### src/rtl/mips_pkg.sv
// mips_pkg
//   Shared constants for the MIPS core memory path.
//   - ADDR_W_DEF / DATA_W_DEF : default word-address and data widths
//   - OWN_NONE / OWN_IF / OWN_D : owner of the read response due next cycle
//   - OP_LW / OP_SW : load/store primary opcodes, shared with the pipeline decode
package mips_pkg;

  localparam int ADDR_W_DEF = 10;
  localparam int DATA_W_DEF = 32;

  typedef logic [1:0] own_t;

  localparam own_t OWN_NONE = 2'd0;
  localparam own_t OWN_IF   = 2'd1;
  localparam own_t OWN_D    = 2'd2;

  localparam logic [5:0] OP_LW = 6'b100011;
  localparam logic [5:0] OP_SW = 6'b101011;

endpackage

### src/rtl/mips_mem_arbiter_streak_ctr.sv
// arb_streak_ctr
//   Saturating counter tracking consecutive data grants while fetch waits.
//   Ports:
//     clk    in  clock
//     rst    in  asynchronous active-high reset
//     inc    in  count one more data grant (ignored once saturated)
//     clr    in  clear the count (has priority over inc)
//     at_max out count has reached MAX
module arb_streak_ctr #(
  parameter int MAX = 4
) (
  input  logic clk,
  input  logic rst,
  input  logic inc,
  input  logic clr,
  output logic at_max
);

  localparam int W = (MAX < 1) ? 1 : $clog2(MAX + 1);
  localparam logic [W-1:0] MAX_V = W'(MAX);

  logic [W-1:0] count_reg;
  logic [W-1:0] count_next;

  always_comb begin
    count_next = count_reg;
    if (clr) begin
      count_next = '0;
    end else if (inc && (count_reg != MAX_V)) begin
      count_next = count_reg + 1'b1;
    end
  end

  always_ff @(posedge clk or posedge rst) begin
    if (rst) begin
      count_reg <= '0;
    end else begin
      count_reg <= count_next;
    end
  end

  assign at_max = (count_reg == MAX_V);

endmodule

### src/rtl/mips_mem_arbiter.sv
// mips_mem_arbiter
//   Shares one single-port synchronous RAM (registered address, 1-cycle read
//   latency) between instruction fetch and the memory stage. Grants are
//   combinational and same-cycle; read data is routed back to its owner one
//   cycle after the grant. Data requests win conflicts (older instruction).
//
//   Build option: define ARB_FAIRNESS_EN to let fetch win after MAX_STREAK
//   consecutive data grants taken while fetch was waiting.
//
//   Ports:
//     arb_in_clk, arb_in_rst         clock, asynchronous active-high reset
//     if_req/if_addr/if_flush        fetch request, PC, branch-taken flush
//     if_gnt/if_rvalid/if_rdata      fetch grant and instruction response
//     d_req/d_we/d_addr/d_wdata      load/store request
//     d_gnt/d_rvalid/d_rdata         data grant and load response
//     mem_addr/mem_data/mem_wren     RAM drive
//     mem_q                          RAM read data (valid cycle after grant)
//     stall_if/stall_mem             hold the losing pipeline stage
module mips_mem_arbiter
  import mips_pkg::*;
#(
  parameter int ADDR_W     = ADDR_W_DEF,
  parameter int DATA_W     = DATA_W_DEF,
  parameter int MAX_STREAK = 4
) (
  input  logic              arb_in_clk,
  input  logic              arb_in_rst,
  input  logic              if_req,
  input  logic [ADDR_W-1:0] if_addr,
  input  logic              if_flush,
  output logic              if_gnt,
  output logic              if_rvalid,
  output logic [DATA_W-1:0] if_rdata,
  input  logic              d_req,
  input  logic              d_we,
  input  logic [ADDR_W-1:0] d_addr,
  input  logic [DATA_W-1:0] d_wdata,
  output logic              d_gnt,
  output logic              d_rvalid,
  output logic [DATA_W-1:0] d_rdata,
  output logic [ADDR_W-1:0] mem_addr,
  output logic [DATA_W-1:0] mem_data,
  output logic              mem_wren,
  input  logic [DATA_W-1:0] mem_q,
  output logic              stall_if,
  output logic              stall_mem
);

  // Response FSM states coincide with the owner encoding.
  localparam logic [1:0] IDLE    = OWN_NONE;
  localparam logic [1:0] RESP_IF = OWN_IF;
  localparam logic [1:0] RESP_D  = OWN_D;

  logic [1:0]        rsp_own_reg,   rsp_own_next;
  logic              cancel_reg,    cancel_next;
  logic [ADDR_W-1:0] last_addr_reg;
  logic [DATA_W-1:0] last_data_reg;
  logic              fetch_wins;

`ifdef ARB_FAIRNESS_EN
  logic streak_at_max;

  arb_streak_ctr #(
    .MAX (MAX_STREAK)
  ) u_streak (
    .clk    (arb_in_clk),
    .rst    (arb_in_rst),
    .inc    (d_gnt & if_req),
    .clr    (~if_req | if_gnt),
    .at_max (streak_at_max)
  );

  assign fetch_wins = streak_at_max;
`else
  logic unused_max_streak;
  assign unused_max_streak = (MAX_STREAK == 0);
  assign fetch_wins = 1'b0;
`endif

  // Grants are masked during reset so nothing reaches the RAM or stalls
  // the pipeline while the core is being reset.
  assign if_gnt    = ~arb_in_rst & if_req & (~d_req | fetch_wins);
  assign d_gnt     = ~arb_in_rst & d_req & ~if_gnt;
  assign stall_if  = ~arb_in_rst & if_req & ~if_gnt;
  assign stall_mem = ~arb_in_rst & d_req & ~d_gnt;

  // With no grant the RAM sees the last granted address/data so the bus
  // stays quiet.
  always_comb begin
    mem_addr = last_addr_reg;
    mem_data = last_data_reg;
    if (d_gnt) begin
      mem_addr = d_addr;
      mem_data = d_wdata;
    end else if (if_gnt) begin
      mem_addr = if_addr;
    end
  end

  assign mem_wren = d_gnt & d_we;

  always_comb begin
    rsp_own_next = IDLE;
    if (if_gnt) begin
      rsp_own_next = RESP_IF;
    end else if (d_gnt && !d_we) begin
      rsp_own_next = RESP_D;
    end
  end

  // A fetch issued during a flush still occupies the RAM but its data is
  // for the wrong path, so remember to drop it.
  assign cancel_next = if_gnt & if_flush;

  always_ff @(posedge arb_in_clk or posedge arb_in_rst) begin
    if (arb_in_rst) begin
      rsp_own_reg   <= IDLE;
      cancel_reg    <= 1'b0;
      last_addr_reg <= '0;
      last_data_reg <= '0;
    end else begin
      rsp_own_reg   <= rsp_own_next;
      cancel_reg    <= cancel_next;
      last_addr_reg <= mem_addr;
      last_data_reg <= mem_data;
    end
  end

  // A flush arriving while the fetch response is on the bus also kills it.
  assign if_rvalid = (rsp_own_reg == RESP_IF) & ~cancel_reg & ~if_flush;
  assign d_rvalid  = (rsp_own_reg == RESP_D);
  assign if_rdata  = if_rvalid ? mem_q : '0;
  assign d_rdata   = d_rvalid  ? mem_q : '0;

endmodule
### config.mk
export PLATFORM = asap7
export DESIGN_NAME = mips_mem_arbiter
export DESIGN_NICKNAME = d
export VERILOG_FILES = /design/src/rtl/mips_pkg.sv /design/src/rtl/mips_mem_arbiter_streak_ctr.sv /design/src/rtl/mips_mem_arbiter.sv
export SDC_FILE = /design/constraint.sdc
export NUM_CORES = 1
export LEC_CHECK = 0
export BUFFER_PORTS_ARGS = -buffer_cell BUFx2_ASAP7_75t_R
export CAP_MARGIN = 10
export CORE_MARGIN = 1.2
export CORE_UTILIZATION = 44
export CORNER = BC
export CTS_CLUSTER_DIAMETER = 10
export CTS_CLUSTER_SIZE = 24
export DETAILED_ROUTE_END_ITERATION = 16
export PLACE_DENSITY_LB_ADDON = 0.1
export SETUP_SLACK_MARGIN = 40.0
export SLEW_MARGIN = 20
export SYNTH_ARGS = -nofsm -noshare
export SYNTH_HDL_FRONTEND = slang
export SYNTH_SLANG_ARGS = --single-unit
### constraint.sdc
# times in ps, capacitances in fF
create_clock -name arb_in_clk -period 185 [get_ports arb_in_clk]
set_clock_uncertainty 10 [all_clocks]
set_input_delay 9.25 -clock arb_in_clk [delete_from_list [all_inputs] [get_ports arb_in_clk]]
set_output_delay 9.25 -clock arb_in_clk [all_outputs]
set_load 5 [all_outputs]
==> out/qor.yml, run 1 <==
outcome:
  status: "complete, but fails checks"
  violations: "setup timing"
finish:
  nFillCells: 320
  final_common_cell: "BUFx2"
  fin_nets: 731
  diodes: 0
  largest_reg_flops: 32
  fin_util_pct: 86.8
  most-common-layout-cells: "BUFx2, BUFx3, AND3x1"
  areaGrowthSynthToFinish_pct: 89.6
  drive_gt1_share_pct: 61.7
worst_setup_path:
  path_cells: "INVx2 -> AND4x2 -> BUFx12f -> AND2x2 -> BUFx6f"
  crit_type: "flip-flop to primary output"
  worstPathRequired_ps: 166
  crit_slowest_cell: "DFFASRHQNx1"
  timing.rr.end: "last_data_reg[12]$_DFF_PP0_"
  rrSetupSlack_ps: 72
  rr_startpoint: "last_data_reg[12]$_DFF_PP0_"
  cp.arrival_ps: 186
  cp-end-kind: "primary output"
  reg2reg_depth: 4
  crit_start: "rsp_own_reg[0]$_DFF_PP0_"
  cp-start-kind: "flip-flop"
  crit_path_end: "if_rdata[4]"
  slowest_delay_ps: 49
  cp_max_fo: 17
floorplanning:
  rows: 33
  die_height_um: 11.6
  start_util_pct: 45.8
  io_pins: 203
  coreArea_um2: 81.8
  die_x_um: 11.6
  die_area_um2: 135
route:
  top_layer: "M5"
  avgViaCountPerCell: 5.90
  via_count: 4174
  drt_drc_violations_left: 0
  dr.pass1.iters: 3
  ant_nets: 0
  m4_length_um: 175
  wl_per_cell_um: 1.95
  wl_m3_um: 652
  drt-m2-wl_um: 465
  wirelength_um: 1380
  drt_iter0_markers: 23
place:
  gp_congestion: 0.588
  hpwl_um: 896
  dp_slack_ps: 21.7
  io_buffers: 201
timing:
  tightest_slew_ps: 76.2
  relSlewSlack_pct: 76.2
  setup_viol: 55
  worst_slack_ps: -20.1
  maxSlewViolCount: 0
  hold_ws_ps: 2.49
  fin_tns_setup_ps: -666
  fin_crit_sh_pct: 111
  fin_crit_ps: 205
  rsz0062_at_grt: "yes"
  max_freq_mhz: 4880
  finalHoldViolCount: 0
clock_network:
  cts_tree: "done"
  cts_buffer_depth: 2
  cts_buffers: 5
  cts_root_buffer: "BUFx2"
  clkSinkCount: 45
  clock_latency_ps: 40
  h-tree-depth: 2
  clkSlewWorstSetupHoldPaths_ps: 29
synth:
  synthesis.area_um2: 37.4
  synthArstFlopShare_pct: 100
  syn_area_per_cell_um2: 0.135
  ys_ff_latch: 45
  synth_warnings: 1
  synth.top_cell.area_share_pct: 45.6
  ys_seq_area_share_pct: 45.6
  synthTopCellsByArea: "DFFASRHQNx1, AND3x1, AO21x1"
  synth_ff_type: "DFFASRHQNx1"
  synth_cell_types: 20
  synth_top_area_cell: "DFFASRHQNx1"
  netlist_instances: 277
global_routing:
  overflow: 0
  grt_start_max_net_pins: 26
  grt_usage_pct: 11.9
  grt_pass1_vias: 4016
  grt_pass1_wl_um: 2060
power:
  power.leakage_nw: 45.7
  irDropWorstVdd_v: 0.00475
  power_density_nw_per_um2: 14800
flow_run:
  drv_cap: 0
min_path:
  hp-class: "input pin to flip-flop"
layout make-up:
type	instances	area, um2	area share (%)
inverters	48	2.20	3.10
flip-flops and latches	45	17.1	24.0
tie cells	46	2.01	2.84
multi-input cells	159	16.4	23.1
clock inverters	1	0.0875	0.123
repair buffers	336	30.7	43.3
clock buffers	7	0.510	0.719
well taps	66	1.92	2.71
per-stage QoR:
step / std cells / power, mW / cell area, um2
global placement: 574 / 0.742 / 55.1
detailed placement: 574 / 0.744 / 55.1
CTS: 698 / 1.04 / 69.6
floorplan: 321 / 0.618 / 39.7
global route: 708 / 1.08 / 71.0
finish: 708 / 1.05 / 71.0
cell usage after synthesis, types with 2 or more instances:
cell / instances
DFFASRHQNx1: 45
BUFx2: 12
OA221x2: 10
AND2x2: 25
OA21x2: 2
AND3x1: 66
AO21x1: 32
OR3x1: 10
AND2x4: 9
INVx1: 46
BUFx3: 6
BUFx6f: 5
NOR2x1: 2
worst min path at each step:
stage / from / to / slack, ps / cells past startpoint
2_1_floorplan: d_we / rsp_own_reg[1]$_DFF_PP0_ / -5 / 1
3_3_place_gp: d_we / rsp_own_reg[1]$_DFF_PP0_ / 9 / 2
3_5_place_dp: d_we / rsp_own_reg[1]$_DFF_PP0_ / 10 / 2
4_1_cts: d_wdata[10] / last_data_reg[10]$_DFF_PP0_ / 0.8 / 5
5_1_grt: d_wdata[7] / last_data_reg[7]$_DFF_PP0_ / 0.9 / 5
6_report: d_wdata[22] / last_data_reg[22]$_DFF_PP0_ / 2 / 5
report_power, final:
group	total (mW)	internal (mW)	switching [mW]	leakage [nW]
logic	0.522	0.262	0.259	40.1
clock network	0.170	0.0540	0.116	0.370
registers	0.360	0.346	0.0137	5.21
logic make-up after synthesis:
group                  share of synthesized area [%]
AO/OA/AOI/OAI                                   14.3
buffers and inverters                           11.4
flip-flops                                      45.6
other                                          0.234
AND/OR/NAND/NOR                                 28.5
worst max-delay path, delay by kind of cell, from the launching register on:
kind	cells	cell delay [ps]
buffers and inverters	3	38
DFF	1	49
and+or+nand+nor	2	53
timing repair:
item / in CTS / in global routing
cloned: 6 / 4
hold endpoints to repair: 90 / 0
hold buffers: 93 / 0
setup buffers: 17 / 6
endpoints found under the setup margin: 109 / 108
resized for setup: 226 / 12
pin swaps: 14 / 14
layer usage:
layer / vias to the layer above / GRT usage (%)
M7: - / 0
M6: 0 / 0
M5: 0 / 5.10
M4: 83 / 4.68
M3: 384 / 23.9
M2: 2126 / 24.4
M1: 1581 / -
No activity file was read; power rests on OpenSTA's default activity.
==> inputs of run 2 (changes only) <==
--- a/config.mk
+++ b/config.mk
@@ -8,11 +8,12 @@
 export BUFFER_PORTS_ARGS = -buffer_cell BUFx2_ASAP7_75t_R
 export CAP_MARGIN = 10
 export CORE_MARGIN = 1.2
-export CORE_UTILIZATION = 44
+export CORE_UTILIZATION = 47
 export CORNER = BC
 export CTS_CLUSTER_DIAMETER = 10
 export CTS_CLUSTER_SIZE = 24
 export DETAILED_ROUTE_END_ITERATION = 16
+export GPL_ROUTABILITY_DRIVEN = 0
 export PLACE_DENSITY_LB_ADDON = 0.1
 export SETUP_SLACK_MARGIN = 40.0
 export SLEW_MARGIN = 20
==> constraint.sdc (replaced) <==
# times in ps, capacitances in fF
create_clock -name arb_in_clk -period 255 [get_ports arb_in_clk]
set_clock_uncertainty 10 [all_clocks]
set_input_delay 12.75 -clock arb_in_clk [delete_from_list [all_inputs] [get_ports arb_in_clk]]
set_output_delay 12.75 -clock arb_in_clk [all_outputs]
set_load 5 [all_outputs]
==> run 2 against run 1 <==
Against the previous run:
- via count fell by 1.9%
- the flow now finishes without violations
- routed wire length fell by 8.5%
- sequential share of layout area rose by 2.9 points
- total power fell by 33%
- critical endpoint is now if_rdata[6]
- register-to-register slack improved by 71 ps
- combinational power fell by 39%
- flip-flop and latch count did not move
==> out/qor.yml, run 2 (synthesis gave the netlist of run 1 again) <==
worst_setup_path:
  crit_type: "flip-flop to primary output"  # unchanged
  rrSetupSlack_ps: 143  # was 72 ps
  crit_start: "rsp_own_reg[0]$_DFF_PP0_"  # unchanged
  crit_path_end: "if_rdata[6]"  # was if_rdata[4]
  rr_startpoint: "last_data_reg[12]$_DFF_PP0_"  # unchanged
  cp-end-kind: "primary output"  # unchanged
  cp-start-kind: "flip-flop"  # unchanged
  timing.rr.end: "last_data_reg[12]$_DFF_PP0_"  # unchanged
  reg2reg_depth: 4  # unchanged
  cp_max_fo: 17  # unchanged
  cp.arrival_ps: 186  # about the same
  worstPathRequired_ps: 232  # was 166 ps
clock_network:
  clkSinkCount: 45  # unchanged
  clock_latency_ps: 41  # was 40 ps
  cts_buffers: 5  # unchanged
  cts_root_buffer: "BUFx2"  # unchanged
  h-tree-depth: 2  # unchanged
  cts_tree: "done"  # unchanged
  cts_buffer_depth: 2  # unchanged
  clkSlewWorstSetupHoldPaths_ps: 30  # was 29 ps
floorplanning:
  start_util_pct: 48.9  # was 45.8%
  coreArea_um2: 76.5  # was 81.8 um2
  die_area_um2: 128  # was 135 um2
  die_height_um: 11.3  # was 11.6 um
  rows: 32  # was 33
  io_pins: 203  # unchanged
  die_x_um: 11.3  # was 11.6 um
route:
  m4_length_um: 195  # was 175 um
  wl_m3_um: 598  # was 652 um
  drt_iter0_markers: 101  # was 23
  wl_per_cell_um: 1.83  # was 1.95 um
  ant_nets: 0  # unchanged
  wirelength_um: 1270  # was 1380 um
  avgViaCountPerCell: 5.92  # was 5.90
  dr.pass1.iters: 4  # was 3
  drt_drc_violations_left: 0  # unchanged
  drt-m2-wl_um: 394  # was 465 um
  via_count: 4093  # was 4174
finish:
  final_common_cell: "BUFx2"  # unchanged
  nFillCells: 381  # was 320
  diodes: 0  # unchanged
  areaGrowthSynthToFinish_pct: 69.3  # was 89.6%
  most-common-layout-cells: "BUFx2, AND3x1, INVx1"  # was BUFx2, BUFx3, AND3x1
  drive_gt1_share_pct: 60.6  # was 61.7%
  register_area_um2: 17.1  # unchanged
  post-route-cell-area_um2: 63.4  # was 71.0 um2
  fin_nets: 716  # was 731
  multi_input_area_um2: 16.1  # was 16.4 um2
  largest_reg_flops: 32  # unchanged
timing:
  fin_tns_setup_ps: 0  # was -666 ps
  setup_viol: 0  # was 55
  tightest_slew_ps: 68.0  # was 76.2 ps
  max_freq_mhz: 4780
  fin_crit_sh_pct: 82.0
  relSlewSlack_pct: 78.8  # was 76.2%
  fin_crit_ps: 209
  finalHoldViolCount: 0  # unchanged
  rsz0062_at_grt: "yes"  # unchanged
  maxSlewViolCount: 0  # unchanged
outcome:
  status: "finished, final reports clean"  # was complete, but fails checks
place:
  dpl_cell_area_um2: 54.3  # was 55.1 um2
  io_buffers: 201  # unchanged
  hpwl_um: 898  # was 896 um
power:
  irDropWorstVdd_v: 0.00383  # was 0.00475 V
  power_density_nw_per_um2: 11100  # was 14800 nW/um2
  power.leakage_nw: 34.0  # was 45.7 nW
  power.total_mw: 0.706  # was 1.05 mW
global_routing:
  grt_pass1_wl_um: 1930  # was 2060 um
  grt_pass1_vias: 4038  # was 4016
  grt_start_max_net_pins: 34  # was 26
  grt_usage_pct: 11.7  # was 11.9%
  overflow: 0  # unchanged
flow_run:
  drv_cap: 0  # unchanged
min_path:
  hp-class: "input pin to flip-flop"  # unchanged
run 2: area by class of cell:
cell class | count | share of cell area [%]
inverters | 48 | 3.38
repair buffers | 320 | 37.2
clock inverters | 3 | 0.391
multi-input cells | 160 | 25.4
flip-flops and latches | 45 | 26.9
well taps | 64 | 2.94
tie cells | 46 | 3.17
clock buffers | 5 | 0.575
run 2: worst max-delay path, stage by stage, from the launching register on:
cell         delay [ps]
DFFASRHQNx1          50
INVx2                 9
AND4x2               44
AND2x2               22
BUFx2                19
run 2: report_power, final:
group | switching [mW] | internal [mW] | total, mW
clock | 0.0933 | 0.0351 | 0.128
combinational | 0.176 | 0.140 | 0.316
sequential | 0.0111 | 0.251 | 0.262
run 2: routing by layer:
layer	up-vias	part of all wire, %	track usage (%)
M1	1554	-	-
M2	2055	31	23.7
M3	378	47	23.9
M4	106	15	5.72
M5	0	6.2	3.87
M6	0	0	0
M7	-	0	0
run 2: worst min path at each step:
| stage | from | to | slack [ps] | cells past startpoint |
|---|---|---|---|---|
| final | d_we | rsp_own_reg[1]$_DFF_PP0_ | 3 | 5 |
| after global routing | d_we | rsp_own_reg[1]$_DFF_PP0_ | 2 | 5 |
| after CTS | d_we | rsp_own_reg[1]$_DFF_PP0_ | 2 | 5 |
| after detailed placement | d_we | rsp_own_reg[1]$_DFF_PP0_ | 13 | 2 |
| after global placement | d_we | rsp_own_reg[1]$_DFF_PP0_ | 13 | 2 |
| after floorplan | d_we | rsp_own_reg[1]$_DFF_PP0_ | -2 | 1 |
run 2: stage by stage:
step / hold WS (ps) / std cells / setup WS (ps) / util, %
final: 2.85 / 691 / 45.8 / 82.8
after global routing: 2.07 / 691 / 37.8 / 82.8
after CTS: 1.59 / 691 / 45.2 / 82.8
after detailed placement: 12.9 / 569 / 68.4 / 71.0
after global placement: 13.1 / 569 / 70.6 / 71.0
after floorplan: -1.50 / 321 / 95.0 / -
run 2: timing repair:
| item | 4_1_cts | 5_1_grt |
|---|---|---|
| hold buffers | 111 | 0 |
| gates cloned | 1 | 0 |
| setup endpoints to repair | 33 | 17 |
| gates resized for setup | 1 | 0 |
| endpoints found under the hold margin | 57 | 0 |
| setup buffers | 2 | 0 |
==> inputs of run 3 (changes only) <==
--- a/config.mk
+++ b/config.mk
@@ -8,7 +8,7 @@
 export BUFFER_PORTS_ARGS = -buffer_cell BUFx2_ASAP7_75t_R
 export CAP_MARGIN = 10
 export CORE_MARGIN = 1.2
-export CORE_UTILIZATION = 47
+export CORE_UTILIZATION = 39
 export CORNER = BC
 export CTS_CLUSTER_DIAMETER = 10
 export CTS_CLUSTER_SIZE = 24
==> constraint.sdc (replaced) <==
# times in ps, capacitances in fF
create_clock -name arb_in_clk -period 180 [get_ports arb_in_clk]
set_clock_uncertainty 10 [all_clocks]
set_input_delay 9 -clock arb_in_clk [delete_from_list [all_inputs] [get_ports arb_in_clk]]
set_output_delay 9 -clock arb_in_clk [all_outputs]
set_load 5 [all_outputs]
==> run 3 against run 2 <==
Against the previous run:
- the run now ends with setup timing unresolved
- routed wire length is 11% higher
- die area rose by 16%
- sequential share of layout area shrank 3.9 points
- hold slack got worse by 1.9 ps
- sequential power increased by 42%
- setup slack got worse by 70 ps
- critical path type unchanged
- critical endpoint is now if_rdata[16]
==> out/qor.yml, run 3 (synthesis gave the netlist of run 1 again) <==
route:
  drt_iter0_markers: 54  # was 101
  ant_nets: 0  # unchanged
  via_count: 4283  # was 4093
  wl_per_cell_um: 1.93  # was 1.83 um
  dr.pass1.iters: 4  # unchanged
  wirelength_um: 1410  # was 1270 um
  avgViaCountPerCell: 5.87  # was 5.92
  drt_drc_violations_left: 0  # unchanged
worst_setup_path:
  slowest_delay_ps: 50  # about the same
  path_cells: "INVx2 -> AND4x2 -> BUFx6f -> AND2x2 -> BUFx4f"  # was INVx2 -> AND4x2 -> AND2x2 -> BUFx2
  cp.arrival_ps: 185  # was 186 ps
  reg2reg_depth: 4  # unchanged
  crit_type: "flip-flop to primary output"  # unchanged
  cp_max_fo: 11  # was 17
  crit_slowest_cell: "DFFASRHQNx1"  # unchanged
  cp-end-kind: "primary output"  # unchanged
  cp-start-kind: "flip-flop"  # unchanged
  worstPathRequired_ps: 161  # was 232 ps
min_path:
  holdPathStages: 5  # unchanged
  hp-class: "input pin to flip-flop"  # unchanged
power:
  p_comb_share_pct: 48.1  # was 44.7%
  power.leakage_nw: 48.2  # was 34.0 nW
  switching_share_pct: 35.6  # was 39.7%
  clkPwrFrac_pct: 20.1  # was 18.2%
  power_density_nw_per_um2: 15800  # was 11100 nW/um2
  p_sw_mw: 0.415  # was 0.280 mW
  p_seq_share_pct: 31.8  # was 37.1%
  p_int_mw: 0.751  # was 0.426 mW
  irDropWorstVdd_v: 0.00594  # was 0.00383 V
floorplanning:
  die_x_um: 12.2  # was 11.3 um
  die_area_um2: 149  # was 128 um2
  start_util_pct: 40.7  # was 48.9%
  rows: 35  # was 32
  io_pins: 203  # unchanged
  coreArea_um2: 91.9  # was 76.5 um2
  die_height_um: 12.2  # was 11.3 um
place:
  io_buffers: 201  # unchanged
  placedCellCount: 579  # was 569
  dp_slack_ps: 15.0  # was 68.4 ps
  hpwl_um: 887  # was 898 um
  dpl_cell_area_um2: 55.4  # was 54.3 um2
timing:
  setup_viol: 66  # was 0
  finalHoldViolCount: 0  # unchanged
  worst_slack_ps: -24.5  # was 45.8 ps
  fin_tns_setup_ps: -1051  # was 0 ps
  fin_crit_ps: 204
  fin_crit_sh_pct: 114
  maxSlewViolCount: 0  # unchanged
  max_freq_mhz: 4890
  rsz0062_at_grt: "yes"  # unchanged
  tightest_slew_ps: 55.3  # was 68.0 ps
  relSlewSlack_pct: 82.7  # was 78.8%
finish:
  most-common-layout-cells: "BUFx2, BUFx3, AND3x1"  # was BUFx2, AND3x1, INVx1
  fin_util_pct: 80.6  # was 82.8%
  largest_reg_flops: 32  # unchanged
  drive_gt1_share_pct: 62.7  # was 60.6%
  areaGrowthSynthToFinish_pct: 97.7  # was 69.3%
  nFillCells: 434  # was 381
  post-route-cell-area_um2: 74.0  # was 63.4 um2
  fin_nets: 749  # was 716
  final_common_cell: "BUFx2"  # unchanged
  diodes: 0  # unchanged
  layout.cells.non_filler: 730  # was 691
clock_network:
  cts_buffers: 5  # unchanged
  clkSlewWorstSetupHoldPaths_ps: 32  # was 30 ps
  cts_tree: "done"  # unchanged
  clkSinkCount: 45  # unchanged
  cts_root_buffer: "BUFx2"  # unchanged
  cts_buffer_depth: 2  # unchanged
  clock_latency_ps: 40  # was 41 ps
  h-tree-depth: 2  # unchanged
flow_run:
  drv_cap: 0  # unchanged
global_routing:
  grt_start_max_net_pins: 34  # unchanged
  grt_usage_pct: 9.91  # was 11.7%
  grt_pass1_vias: 3995  # was 4038
  overflow: 0  # unchanged
  grt_pass1_wl_um: 1950  # was 1930 um
outcome:
  violations: "setup timing"
  status: "complete, but fails checks"  # was finished, final reports clean
-- run 3: worst max-delay path: cells and delay by family, from the launching register on --
family                 cells  cell delay [ps]
buffers and inverters      3               42
and+or+nand+nor            2               51
DFF                        1               50
-- run 3: layout make-up --
class / count / area, um2 / share of cell area, %
clock inverter: 1 / 0.102 / 0.138
inverter: 48 / 2.20 / 2.98
tie: 46 / 2.01 / 2.72
sequential: 45 / 17.1 / 23.1
clock buffer: 7 / 0.773 / 1.04
timing repair buffer: 353 / 33.3 / 45.0
multi-input combinational: 160 / 16.5 / 22.3
tap: 70 / 2.04 / 2.76
-- run 3: power by group through the flow --
stage / combinational [mW] / sequential [mW] / clock, mW
5_1_grt: 0.580 / 0.373 / 0.246
4_1_cts: 0.503 / 0.370 / 0.234
6_report: 0.561 / 0.371 / 0.235
2_1_floorplan: 0.258 / 0.378 / 0
3_3_place_gp: 0.385 / 0.379 / 0
3_5_place_dp: 0.386 / 0.379 / 0
-- run 3: path summary, 6_finish.rpt --
kind / slack (ps) / end / from
max reg2reg: 66 / last_addr_reg[8]$_DFF_PP0_ / last_addr_reg[8]$_DFF_PP0_
min in group asynchronous: 14 / last_data_reg[0]$_DFF_PP0_ / arb_in_rst
min reg2reg: 38 / last_data_reg[18]$_DFF_PP0_ / last_data_reg[18]$_DFF_PP0_
max: -24 / if_rdata[16] / rsp_own_reg[0]$_DFF_PP0_
max in group asynchronous: 107 / last_addr_reg[4]$_DFF_PP0_ / arb_in_rst
min: 1 / last_data_reg[5]$_DFF_PP0_ / d_wdata[5]
-- run 3: per-stage QoR --
step           power [mW]  hold WS (ps)
6_report             1.17         0.968
4_1_cts              1.11        0.0498
3_3_place_gp        0.764          9.89
5_1_grt              1.20        0.0834
2_1_floorplan       0.636         -5.25
3_5_place_dp        0.766          9.93
-- run 3: repair_timing --
action                                  4_1_cts  5_1_grt
pin swaps                                    11       16
hold buffers                                 88       10
endpoints found under the hold margin        90       12
setup buffers                                16       15
resized for setup                           163       91
gates cloned                                  2       12
endpoints found under the setup margin      110      122
-- run 3: metal layers --
metal  vias to the layer above  track usage, %  wire length, um
M1                        1619               -                -
M6                           0               0                0
M4                          89            4.68              176
M5                           0            4.25               93
M7                           -               0                0
M2                        2204            20.1              459
M3                         371            19.6              682
